## src/rtl/latch_stim_gen_pkg.sv

```systemverilog
// rtl/latch_stim_gen_pkg.sv - shared FSM encodings and default timing constants for latch_stim_gen
package latch_stim_gen_pkg;

    typedef enum logic [1:0] {
        ST_IDLE  = 2'd0,
        ST_PULSE = 2'd1,
        ST_HOLD  = 2'd2
    } state_t;

    // 100 MHz board clock: 20 ms debounce, 0.5 s enable pulse
    localparam int DEF_DEBOUNCE_CYCLES = 2_000_000;
    localparam int DEF_PULSE_CYCLES    = 50_000_000;
    localparam int DEF_CNT_W           = 26;

endpackage

```

## src/rtl/latch_stim_gen_debounce_cell.sv

```systemverilog
// rtl/latch_stim_gen_debounce_cell.sv - 2-FF synchroniser plus stable-count debouncer for one raw input
//
// Ports:
//   clk  in   board clock
//   rst  in   synchronous, active-high reset
//   raw  in   asynchronous, bouncy input
//   db   out  debounced level; changes only after DEBOUNCE_CYCLES
//             consecutive cycles of the synchronised input disagreeing with it
module debounce_cell
    import latch_stim_gen_pkg::*;
#(
    parameter int DEBOUNCE_CYCLES = DEF_DEBOUNCE_CYCLES,
    parameter int CNT_W           = DEF_CNT_W
) (
    input  logic clk,
    input  logic rst,
    input  logic raw,
    output logic db
);

    localparam logic [CNT_W-1:0] CNT_LAST = CNT_W'(DEBOUNCE_CYCLES - 1);

    logic             sync_1;
    logic             sync_2;
    logic [CNT_W-1:0] cnt;

    // Any cycle of agreement restarts the count, so the counter can never
    // climb past CNT_LAST: it is cleared the moment it reaches it.
    always_ff @(posedge clk) begin
        if (rst) begin
            sync_1 <= 1'b0;
            sync_2 <= 1'b0;
            db     <= 1'b0;
            cnt    <= '0;
        end else begin
            sync_1 <= raw;
            sync_2 <= sync_1;
            if (sync_2 == db) begin
                cnt <= '0;
            end else if (cnt == CNT_LAST) begin
                db  <= sync_2;
                cnt <= '0;
            end else begin
                cnt <= cnt + CNT_W'(1);
            end
        end
    end

endmodule

```

## src/rtl/latch_stim_gen.sv

```systemverilog
// rtl/latch_stim_gen.sv - debounced cp/d stimulus generator for the gated D-latch exercise
//
// Ports:
//   clk      in   100 MHz board clock
//   rst      in   synchronous, active-high reset
//   btn_raw  in   raw push button
//   sw_raw   in   raw slide switch
//   mode     in   0 = fixed-width cp pulse per press, 1 = cp follows button level
//   cp_out   out  latch enable (registered)
//   d_out    out  debounced switch level (registered)
//   btn_db   out  debounced button level (registered)
//   busy     out  high while a pulse is running or awaiting button release
module latch_stim_gen
    import latch_stim_gen_pkg::*;
#(
    parameter int DEBOUNCE_CYCLES = DEF_DEBOUNCE_CYCLES,
    parameter int PULSE_CYCLES    = DEF_PULSE_CYCLES,
    parameter int CNT_W           = DEF_CNT_W
) (
    input  logic clk,
    input  logic rst,
    input  logic btn_raw,
    input  logic sw_raw,
    input  logic mode,
    output logic cp_out,
    output logic d_out,
    output logic btn_db,
    output logic busy
);

    localparam logic [CNT_W-1:0] PCNT_LAST = CNT_W'(PULSE_CYCLES - 1);

    state_t           state;
    state_t           state_next;
    logic             cp_next;
    logic [CNT_W-1:0] pcnt;
    logic [CNT_W-1:0] pcnt_next;
    logic             btn_db_q;
    logic             rise;

    debounce_cell #(
        .DEBOUNCE_CYCLES(DEBOUNCE_CYCLES),
        .CNT_W          (CNT_W)
    ) u_btn_db (
        .clk(clk),
        .rst(rst),
        .raw(btn_raw),
        .db (btn_db)
    );

    // d_out is never gated by cp_out so latch transparency stays visible
    debounce_cell #(
        .DEBOUNCE_CYCLES(DEBOUNCE_CYCLES),
        .CNT_W          (CNT_W)
    ) u_sw_db (
        .clk(clk),
        .rst(rst),
        .raw(sw_raw),
        .db (d_out)
    );

    assign rise = btn_db & ~btn_db_q;

    always_comb begin
        state_next = state;
        cp_next    = cp_out;
        pcnt_next  = pcnt;
        case (state)
            ST_IDLE: begin
                pcnt_next = '0;
                if (mode) begin
                    cp_next = btn_db;
                end else if (rise) begin
                    state_next = ST_PULSE;
                    cp_next    = 1'b1;
                end else begin
                    // also covers a 1->0 mode change with the button held:
                    // no pulse until a fresh rise
                    cp_next = 1'b0;
                end
            end
            ST_PULSE: begin
                // button activity is ignored; the pulse always runs full width
                cp_next = 1'b1;
                if (pcnt == PCNT_LAST) begin
                    cp_next    = 1'b0;
                    state_next = ST_HOLD;
                end else begin
                    pcnt_next = pcnt + CNT_W'(1);
                end
            end
            ST_HOLD: begin
                cp_next = 1'b0;
                if (!btn_db) begin
                    state_next = ST_IDLE;
                end
            end
            default: begin
                state_next = ST_IDLE;
                cp_next    = 1'b0;
                pcnt_next  = '0;
            end
        endcase
    end

    always_ff @(posedge clk) begin
        if (rst) begin
            state    <= ST_IDLE;
            cp_out   <= 1'b0;
            busy     <= 1'b0;
            pcnt     <= '0;
            btn_db_q <= 1'b0;
        end else begin
            state    <= state_next;
            cp_out   <= cp_next;
            busy     <= (state_next != ST_IDLE);
            pcnt     <= pcnt_next;
            btn_db_q <= btn_db;
        end
    end

endmodule

```

## config.mk

```make
export PLATFORM = asap7
export DESIGN_NAME = latch_stim_gen
export DESIGN_NICKNAME = d
export VERILOG_FILES = /design/src/rtl/latch_stim_gen_pkg.sv /design/src/rtl/latch_stim_gen_debounce_cell.sv /design/src/rtl/latch_stim_gen.sv
export SDC_FILE = /design/constraint.sdc
export NUM_CORES = 1
export LEC_CHECK = 0
export BUFFER_PORTS_ARGS = -buffer_cell BUFx2_ASAP7_75t_R
export CAP_MARGIN = 30
export CORE_MARGIN = 0.75
export CORE_UTILIZATION = 55
export CORNER = BC
export CTS_CLUSTER_SIZE = 14
export DETAILED_ROUTE_END_ITERATION = 10
export GPL_TIMING_DRIVEN = 0
export PLACE_DENSITY = 0.81
export SYNTH_ARGS = -nofsm -noshare
export SYNTH_HDL_FRONTEND = slang
export SYNTH_SLANG_ARGS = --single-unit
```

## constraint.sdc

```tcl
# times in ps, capacitances in fF
create_clock -name clk -period 365 [get_ports clk]
set_input_delay 73 -clock clk [delete_from_list [all_inputs] [get_ports clk]]
set_output_delay 73 -clock clk [all_outputs]
set_load 2 [all_outputs]
```

==> After elaboration in Yosys (flattened, before gate mapping) <==
Cells that the tools add are included.
{ "op_classes": {"n_eq_ne": 8, "bitwise_logic": 5, "n_addsub": 3, "reduce_logical": 7, "n_mux": 11} }
{ "op_table": {"columns": ["operator", "n"], "rows": [
  ["26-bit by 1-bit adder with 26-bit output, second input constant", 3],
  ["26-bit by 21-bit equality test with 1-bit output, second input constant", 2],
  ["26-bit case mux with 2 select lines", 1],
  ["26-bit equality test, second input constant", 1],
  ["26-bit 2-to-1 mux", 1],
  ["2-bit 2-to-1 mux", 4],
  ["2-bit case mux with 3 select lines", 1],
  ["2-bit AND reduction", 3],
  ["3-bit OR reduction", 2],
  ["1-bit NOT", 4],
  ["1-bit 2-to-1 mux", 3],
  ["1-bit equality test", 2],
  ["2-bit by 1-bit equality test with 1-bit output, second input constant", 1],
  ["2-bit equality test, second input constant", 1],
  ["2-bit zero test", 1],
  ["2-bit != test, second input constant", 1],
  ["1-bit case mux with 2 select lines", 1],
  ["2-bit nonzero test", 1],
  ["1-bit bitwise AND", 1]
]} }
{ "word_totals": {"register_bits": 89, "word_cells": 47, "out_inout_bits": 4} }

==> Logic depth before layout (Yosys ltp) <==
Gate-level depths: netlist of run 1.
{ "logic_depth": {"ltp_word": 6, "depth_mapped": 7} }

==> Cells and area by module <==
Synthesis of run 1 repeated with hierarchy kept, for this count alone.
{ "hier_totals": {"hier_cells": 500, "area_unflattened_um2": 66.718} }
{ "modules_own_cells": {"columns": ["module", "cells_each", "n_inst", "seq_area_each_um2", "area_each_um2"], "rows": [
  ["debounce_cell", 136, 2, 8.456, 18.677],
  ["latch_stim_gen", 228, 1, 9.040, 29.364]
]} }

==> Worst setup path after synthesis of run 1 <==
No wires, ideal clock.
{ "synth_timing": {"path_kind": "register to register", "start": "reg u_btn_db.cnt[0]", "end": "reg u_btn_db.cnt[25]", "stages_incl_launch_ff": 7, "n_path_buf": 1, "setup_slack_ps": 130.5, "synth_period_minus_slack_ps": 234.5, "t_required_ps": 350.1, "t_arrival_ps": 219.6, "cell_sequence": "DFFHQNx1 > OR5x1 > OR5x1 > BUFx3 > OR4x1 > XOR2x2 > AND2x4"} }
{ "synth_between": {"elab_chain_len": 2} }
{ "synth_rtl": {"columns": ["element", "line", "text"], "rows": [
  ["start, declared", "latch_stim_gen_debounce_cell.sv:25", "logic [CNT_W-1:0] cnt;"],
  ["start signal, assigned", "latch_stim_gen_debounce_cell.sv:44", "cnt <= cnt + CNT_W'(1);"],
  ["branches (longest 2 deep; another with 26-bit by 1-bit adder with 26-bit output)", null, null]
]} }
Parallel ways; which one is timed is not known.
A chain may end at the register's enable or synchronous reset.

==> Worst setup path in the final report of run 1 <==
Same ends and word-level chain as after synthesis.

==> impl_metrics.py, run 1 <==
metrics = {
    "setup_path": {
        "r2r_cells": 6,
        "rr_endpoint": "u_btn_db.cnt[25]$_SDFF_PP0_",
        "reg2reg_from": "u_btn_db.cnt[0]$_SDFF_PP0_",
        "cp_common_cell": "OR5x1",
        "end_kind": "flip-flop",
        "cp_cell_sequence": "OR5x1 > OR5x1 > BUFx3 > OR4x1 > XOR2x2 > AND2x4",
        "critical-path-top-delay-family": "simple AND/OR/NAND/NOR gates",
        "critPathRequiredTime_ps": 407,
        "critPathKind": "flip-flop to flip-flop",
        "critPathLaunchType": "flip-flop",
        "cp_slowest_cell": "DFFHQNx1",
        "path_max_fanout": 10,
        "slowest_delay_ps": 50,
        "cp.arrival_ps": 288,
        "critPathBufInv": 1,
        "reg2reg_slack_ps": 119,
    },
    "drt": {
        "drc": 0,
        "wirelength_um": 1040,
        "firstDrtPassIters": 4,
        "vias": 4217,
        "avgRoutedWirePerCell_um": 1.83,
        "drtIter0Drc": 84,
        "avgViaCountPerCell": 7.46,
        "antenna_left": 0,
    },
    "sta": {
        "setup_violations": 0,
        "final-hold-violation-count": 0,
        "period_minus_slack_ps": 246,
        "finalCritPeriodShare_pct": 67.4,
        "fin_skew_ps": 3.19,
        "fin_ws_ps": 119,
        "fmax_mhz": 4060,
        "rsz0062_at_grt": "false",
        "setup_tns_ps": 0,
        "relSlewSlack_pct": 81.3,
        "worst_pin_slew_ps": 60.0,
        "slew_viol_final": 0,
    },
    "worst_hold_path": {
        "min_to": "u_sw_db.sync_2$_SDFF_PP0_",
        "hold_class": "flip-flop to flip-flop",
        "hp-start": "u_sw_db.sync_1$_SDFF_PP0_",
        "whs_path_depth": 1,
    },
    "status": {
        "status": "finished, final reports clean",
    },
    "synth": {
        "synth_warnings": 1,
        "synth_area_um2": 62.7,
        "yosysSeqAreaShare_pct": 41.4,
        "ys_ff_latch": 89,
        "syn_inst": 463,
        "synth.avg_cell_area_um2": 0.135,
        "syn_nets": 468,
        "ys.flop_type": "DFFHQNx1",
        "ys_types": 34,
        "synthArstFlopShare_pct": 0,
    },
    "flow_run": {
        "cap_violations": 0,
    },
    "clocking": {
        "cts-root-buf": "BUFx4",
        "clk_pin_slew_ps": 20,
        "cts_tree": "done",
        "post_cts_resized": 0,
        "ctsHoldBuffers": 0,
        "clk_latency_ps": 49,
        "cts_buffer_depth": 2,
        "cts_sinks": 89,
        "cts_setup_buffers": 0,
        "cts_made_buffers": 9,
        "h-tree-depth": 3,
    },
    "die": {
        "dieArea_um2": 148,
        "pin_count": 9,
        "coreArea_um2": 112,
        "rows": 39,
        "fp.dieH_um": 12.2,
        "start_util_pct": 55.9,
        "die_w_um": 12.2,
    },
    "grt": {
        "gr-total-overflow": 0,
        "grt.total_usage_pct": 8.88,
        "grt_max_degree": 15,
        "grt_pass1_vias": 3983,
        "grt_pass1_wl_um": 1760,
    },
    "placement": {
        "post-dp-hpwl_um": 744,
        "port_buffers": 8,
        "place.gp.congestion": 0.573,
        "dp.cells": 549,
        "dp_slack_ps": 118,
    },
    "power": {
        "sw_frac_of_total_pct": 21.8,
        "powerDensity_nw_per_um2": 9270,
        "power.switching_mw": 0.136,
        "clockPowerShare_pct": 40.1,
        "ir_drop_mv": 5.28,
        "p_seq_share_pct": 58.6,
        "p_leak_nw": 41.2,
        "power_frac_comb_pct": 1.3,
        "power.internal_mw": 0.489,
    },
    "layout": {
        "area_growth_pct": 7.66,
        "multi_input_area_um2": 33.7,
        "layoutNonFillerInstCount": 565,
        "seqCellArea_um2": 26.0,
        "fin_nets": 487,
        "final.fill_count": 551,
        "antennaDiodeCount": 0,
        "drive_gt1_share_pct": 26.1,
    },
}
==> synth_stat cells, drive strengths merged, types with 4 or more instances <==
cell     n  area [um2]
AOI22    8        1.17
DFFHQN  89        26.0
NOR2    19        1.72
AND4    16        1.63
XOR2    13        2.08
OR3     41        3.59
OA21     5       0.510
OR4     26        2.65
OAI21   15        1.75
NOR3    10        1.60
OR5      9        1.05
NAND2   29        2.54
AND2    25        2.25
AO21    11       0.962
BUF     21        1.63
AND5     6       0.875
AND3    41        3.59
INV     31        1.36
OR2     19        1.66
OA22     4       0.583
OA211   10        1.17
==> placed cells by master (no fill, tap or decap), types with 3 or more instances in the layout <==
cell and instances:
OA211x2 10, AO221x1 3, OR3x1 41, AO21x1 11, BUFx4 9, AOI21x1 3, OAI21x1 15, AND2x2 24
XOR2x2 13, NAND2x1 29, OR4x1 26, BUFx2 28, INVx1 31, AND4x1 16, AOI22x1 8, OR2x2 19
AND3x1 41, XNOR2x2 3, OR5x1 9, AND5x1 5, DFFHQNx1 89, OA21x2 5, OA22x2 4, NOR3x1 10
NOR2x1 18
==> per-stage QoR <==
stage / power [mW] / utilization, % / hold slack [ps] / area [um2]
final: 0.625 / 60.2 / 30.6 / 67.4
after global routing: 0.637 / 60.2 / 32.2 / 67.4
after CTS: 0.627 / 60.2 / 31.5 / 67.4
after detailed placement: 0.390 / 58.5 / 33.4 / 65.5
after global placement: 0.390 / 58.5 / 33.3 / 65.5
after floorplan: 0.387 / - / 32.8 / 62.7
==> logic make-up after synthesis <==
group                  Yosys count  synth area share (%)
AO/OA/AOI/OAI                   64                  12.5
XOR/XNOR                        16                  4.10
buffers and inverters           52                  4.77
flip-flops                      89                  41.4
AND/OR/NAND/NOR                242                  37.2
==> per-layer routing <==
metal	routed length, um	vias to the layer above	global-route usage, %	part of all wire [%]
M6	0	0	0	0
M4	78	20	2.01	7.5
M7	0	-	0	0
M2	424	2316	20.6	41
M3	513	182	18.0	50
M1	-	1699	-	-
M5	19	0	2.74	1.8
==> area by class of cell <==
class                   count  share of cell area (%)
multi-input cells         322                    50.0
flip-flops and latches     89                    38.5
inverters                  31                    2.01
clock buffers              14                    2.57
repair buffers              8                   0.865
clock inverters             2                   0.303
well taps                  78                    3.37
plain buffers              21                    2.42
==> power by group through the flow <==
stage,clock network [mW],logic [mW],registers (mW)
final,0.251,0.00808,0.367
after global routing,0.263,0.00855,0.366
after CTS,0.253,0.00814,0.367
after detailed placement,0,0.00811,0.381
after global placement,0,0.00812,0.381
after floorplan,0,0.00605,0.381
==> sequential cells by signal, indices dropped and copies added, names as in the netlist <==
name,cells
btn_db_q,1
busy,1
cp_out,1
pcnt,26
state,2
u_btn_db.cnt,26
u_btn_db.db,1
u_btn_db.sync_1,1
u_btn_db.sync_2,1
u_sw_db.cnt,26
u_sw_db.db,1
u_sw_db.sync_1,1
u_sw_db.sync_2,1
==> worst max-delay path by stage <==
stage	startpoint	end	slack, ps	cells past startpoint
floorplan	u_btn_db.cnt[0]$_SDFF_PP0_	u_btn_db.cnt[25]$_SDFF_PP0_	130	6
global placement	u_btn_db.cnt[0]$_SDFF_PP0_	u_btn_db.cnt[25]$_SDFF_PP0_	119	6
detailed placement	u_btn_db.cnt[0]$_SDFF_PP0_	u_btn_db.cnt[25]$_SDFF_PP0_	118	6
CTS	u_btn_db.cnt[0]$_SDFF_PP0_	u_btn_db.cnt[25]$_SDFF_PP0_	121	6
global route	u_btn_db.cnt[0]$_SDFF_PP0_	u_btn_db.cnt[25]$_SDFF_PP0_	113	6
finish	u_btn_db.cnt[0]$_SDFF_PP0_	u_btn_db.cnt[25]$_SDFF_PP0_	119	6
No activity file was read; power rests on OpenSTA's default activity.
==> run 2: changes to the inputs <==
--- a/config.mk
+++ b/config.mk
@@ -13,7 +13,7 @@
 export CTS_CLUSTER_SIZE = 14
 export DETAILED_ROUTE_END_ITERATION = 10
 export GPL_TIMING_DRIVEN = 0
-export PLACE_DENSITY = 0.81
+export PLACE_DENSITY = 0.83
 export SYNTH_ARGS = -nofsm -noshare
 export SYNTH_HDL_FRONTEND = slang
 export SYNTH_SLANG_ARGS = --single-unit
==> constraint.sdc (replaced) <==
# times in ps, capacitances in fF
create_clock -name clk -period 200 [get_ports clk]
set_input_delay 40 -clock clk [delete_from_list [all_inputs] [get_ports clk]]
set_output_delay 40 -clock clk [all_outputs]
set_load 2 [all_outputs]
==> impl_metrics.py, run 2 (same netlist as run 1, synthesis figures left out) <==
metrics = {
    "status": {
        "status": "finished with violations",
        "violations": "negative setup slack",
    },
    "drt": {
        "wl_m3_um": 637,
        "drc": 0,
        "avgViaCountPerCell": 7.45,
        "wl_m2_um": 442,
        "drtIter0Drc": 115,
        "antenna_left": 0,
        "vias": 4674,
        "route.m4.wl_um": 115,
        "firstDrtPassIters": 4,
        "wirelength_um": 1220,
        "avgRoutedWirePerCell_um": 1.94,
    },
    "layout": {
        "final.fill_count": 489,
        "final_cell_area_um2": 76.2,
        "antennaDiodeCount": 0,
        "most-common-layout-cells": "DFFHQNx1, BUFx3, OR3x1, AND3x1, INVx1",
        "fin_nets": 550,
        "final_common_cell": "DFFHQNx1",
        "largest_registers": "pcnt (26), u_btn_db.cnt (26), u_sw_db.cnt (26)",
        "area_growth_pct": 21.7,
        "seqCellArea_um2": 26.1,
        "multi_input_area_um2": 35.5,
        "drive_gt1_share_pct": 39.2,
    },
    "die": {
        "fp.dieH_um": 12.2,
        "dieArea_um2": 148,
        "coreArea_um2": 112,
        "pin_count": 9,
        "rows": 39,
        "die_w_um": 12.2,
        "start_util_pct": 55.9,
    },
    "grt": {
        "grt_pass1_wl_um": 1880,
        "grt.total_usage_pct": 9.61,
        "gr-total-overflow": 0,
        "grt_max_degree": 16,
        "grt_pass1_vias": 4110,
    },
    "clocking": {
        "h-tree-depth": 3,
        "clk_pin_slew_ps": 21,
        "cts_sinks": 89,
        "cts_made_buffers": 9,
        "cts_tree": "done",
        "clk_latency_ps": 49,
        "cts-root-buf": "BUFx4",
        "cts_buffer_depth": 2,
    },
    "setup_path": {
        "reg2reg_slack_ps": -15,
        "critPathLaunchType": "flip-flop",
        "cp-startpoint": "pcnt[3]$_SDFFE_PP0P_",
        "reg2reg_from": "pcnt[3]$_SDFFE_PP0P_",
        "cp.arrival_ps": 251,
        "critPathKind": "flip-flop to flip-flop",
        "critPathRequiredTime_ps": 236,
        "r2r_cells": 7,
        "rr_endpoint": "pcnt[23]$_SDFFE_PP0P_",
        "crit_end": "pcnt[23]$_SDFFE_PP0P_",
        "end_kind": "flip-flop",
        "path_max_fanout": 8,
    },
    "sta": {
        "relSlewSlack_pct": 84.2,
        "finalCritPeriodShare_pct": 107,
        "final-hold-violation-count": 0,
        "fin_ws_ps": -15.0,
        "setup_violations": 52,
        "setup_tns_ps": -246,
        "period_minus_slack_ps": 215,
        "worst_pin_slew_ps": 50.5,
        "rsz0062_at_grt": "true",
        "slew_viol_final": 0,
        "fin_skew_ps": 3.11,
        "fin_hold_ws_ps": 11.7,
        "fmax_mhz": 4650,
    },
    "placement": {
        "port_buffers": 8,
        "post-dp-hpwl_um": 739,
        "place_area_um2": 66.1,
        "place.gp.congestion": 0.566,
        "dp_slack_ps": -42.2,
    },
    "power": {
        "ir_drop_mv": 11.1,
        "powerDensity_nw_per_um2": 15300,
        "p_leak_nw": 54.4,
        "p_total_mw": 1.17,
    },
    "flow_run": {
        "cap_violations": 0,
    },
    "worst_hold_path": {
        "hold_class": "input port to flip-flop",
    },
}
==> run 2: repair_timing <==
action                     4_1_cts  5_1_grt
hold buffers                     1        1
setup endpoints to repair       67       69
hold endpoints to repair         1        1
setup buffers                   34       27
cloned                           0        3
resized for setup               20       26
pin swaps                       21       28
==> run 2: through the flow <==
step | std cells | util, %
6_report | 627 | 68.0
5_1_grt | 627 | 68.0
4_1_cts | 598 | 64.4
3_5_place_dp | 549 | 59.0
3_3_place_gp | 549 | 59.0
2_1_floorplan | 463 | -
==> run 2: worst min-delay path by stage <==
stage | startpoint | end | cells after the start
final | sw_raw | u_sw_db.sync_1$_SDFF_PP0_ | 3
after global routing | sw_raw | u_sw_db.sync_1$_SDFF_PP0_ | 3
after CTS | btn_raw | u_btn_db.sync_1$_SDFF_PP0_ | 2
after detailed placement | u_sw_db.sync_1$_SDFF_PP0_ | u_sw_db.sync_2$_SDFF_PP0_ | 1
after global placement | u_sw_db.sync_1$_SDFF_PP0_ | u_sw_db.sync_2$_SDFF_PP0_ | 1
after floorplan | u_btn_db.sync_1$_SDFF_PP0_ | u_btn_db.sync_2$_SDFF_PP0_ | 1
==> run 2: area by class of cell <==
class                           instances  share of cell area (%)
Clock buffer                           12                    2.18
Inverter                               31                    1.82
Sequential cell                        89                    34.2
Tap cell                               78                    2.98
Buffer                                 19                    2.74
Timing Repair Buffer                   73                    8.72
Clock inverter                          3                   0.727
Multi-Input combinational cell        322                    46.6
==> run 2: worst max-delay path, stage by stage, from the launching register on <==
cell	delay, ps
DFFHQNx1	45
OR4x1	34
BUFx6f	18
OR3x1	22
BUFx6f	17
OR3x1	23
OR5x1	31
AOI22x1	12
==> run 2: power by group <==
part	switching (mW)	internal, mW	leakage, nW	total [mW]
registers	0.00113	0.667	15.1	0.668
logic	0.0108	0.00976	37.6	0.0206
clock network	0.250	0.228	1.70	0.478
==> run 2: per-layer routing <==
layer / vias up / track usage (%) / part of all wire (%)
M4: 15 / 2.09 / 9.5
M1: 1819 / - / -
M5: 0 / 3.16 / 1.6
M3: 313 / 19.6 / 52
M2: 2527 / 22.0 / 36
M6: 0 / 0 / 0
M7: - / 0 / 0
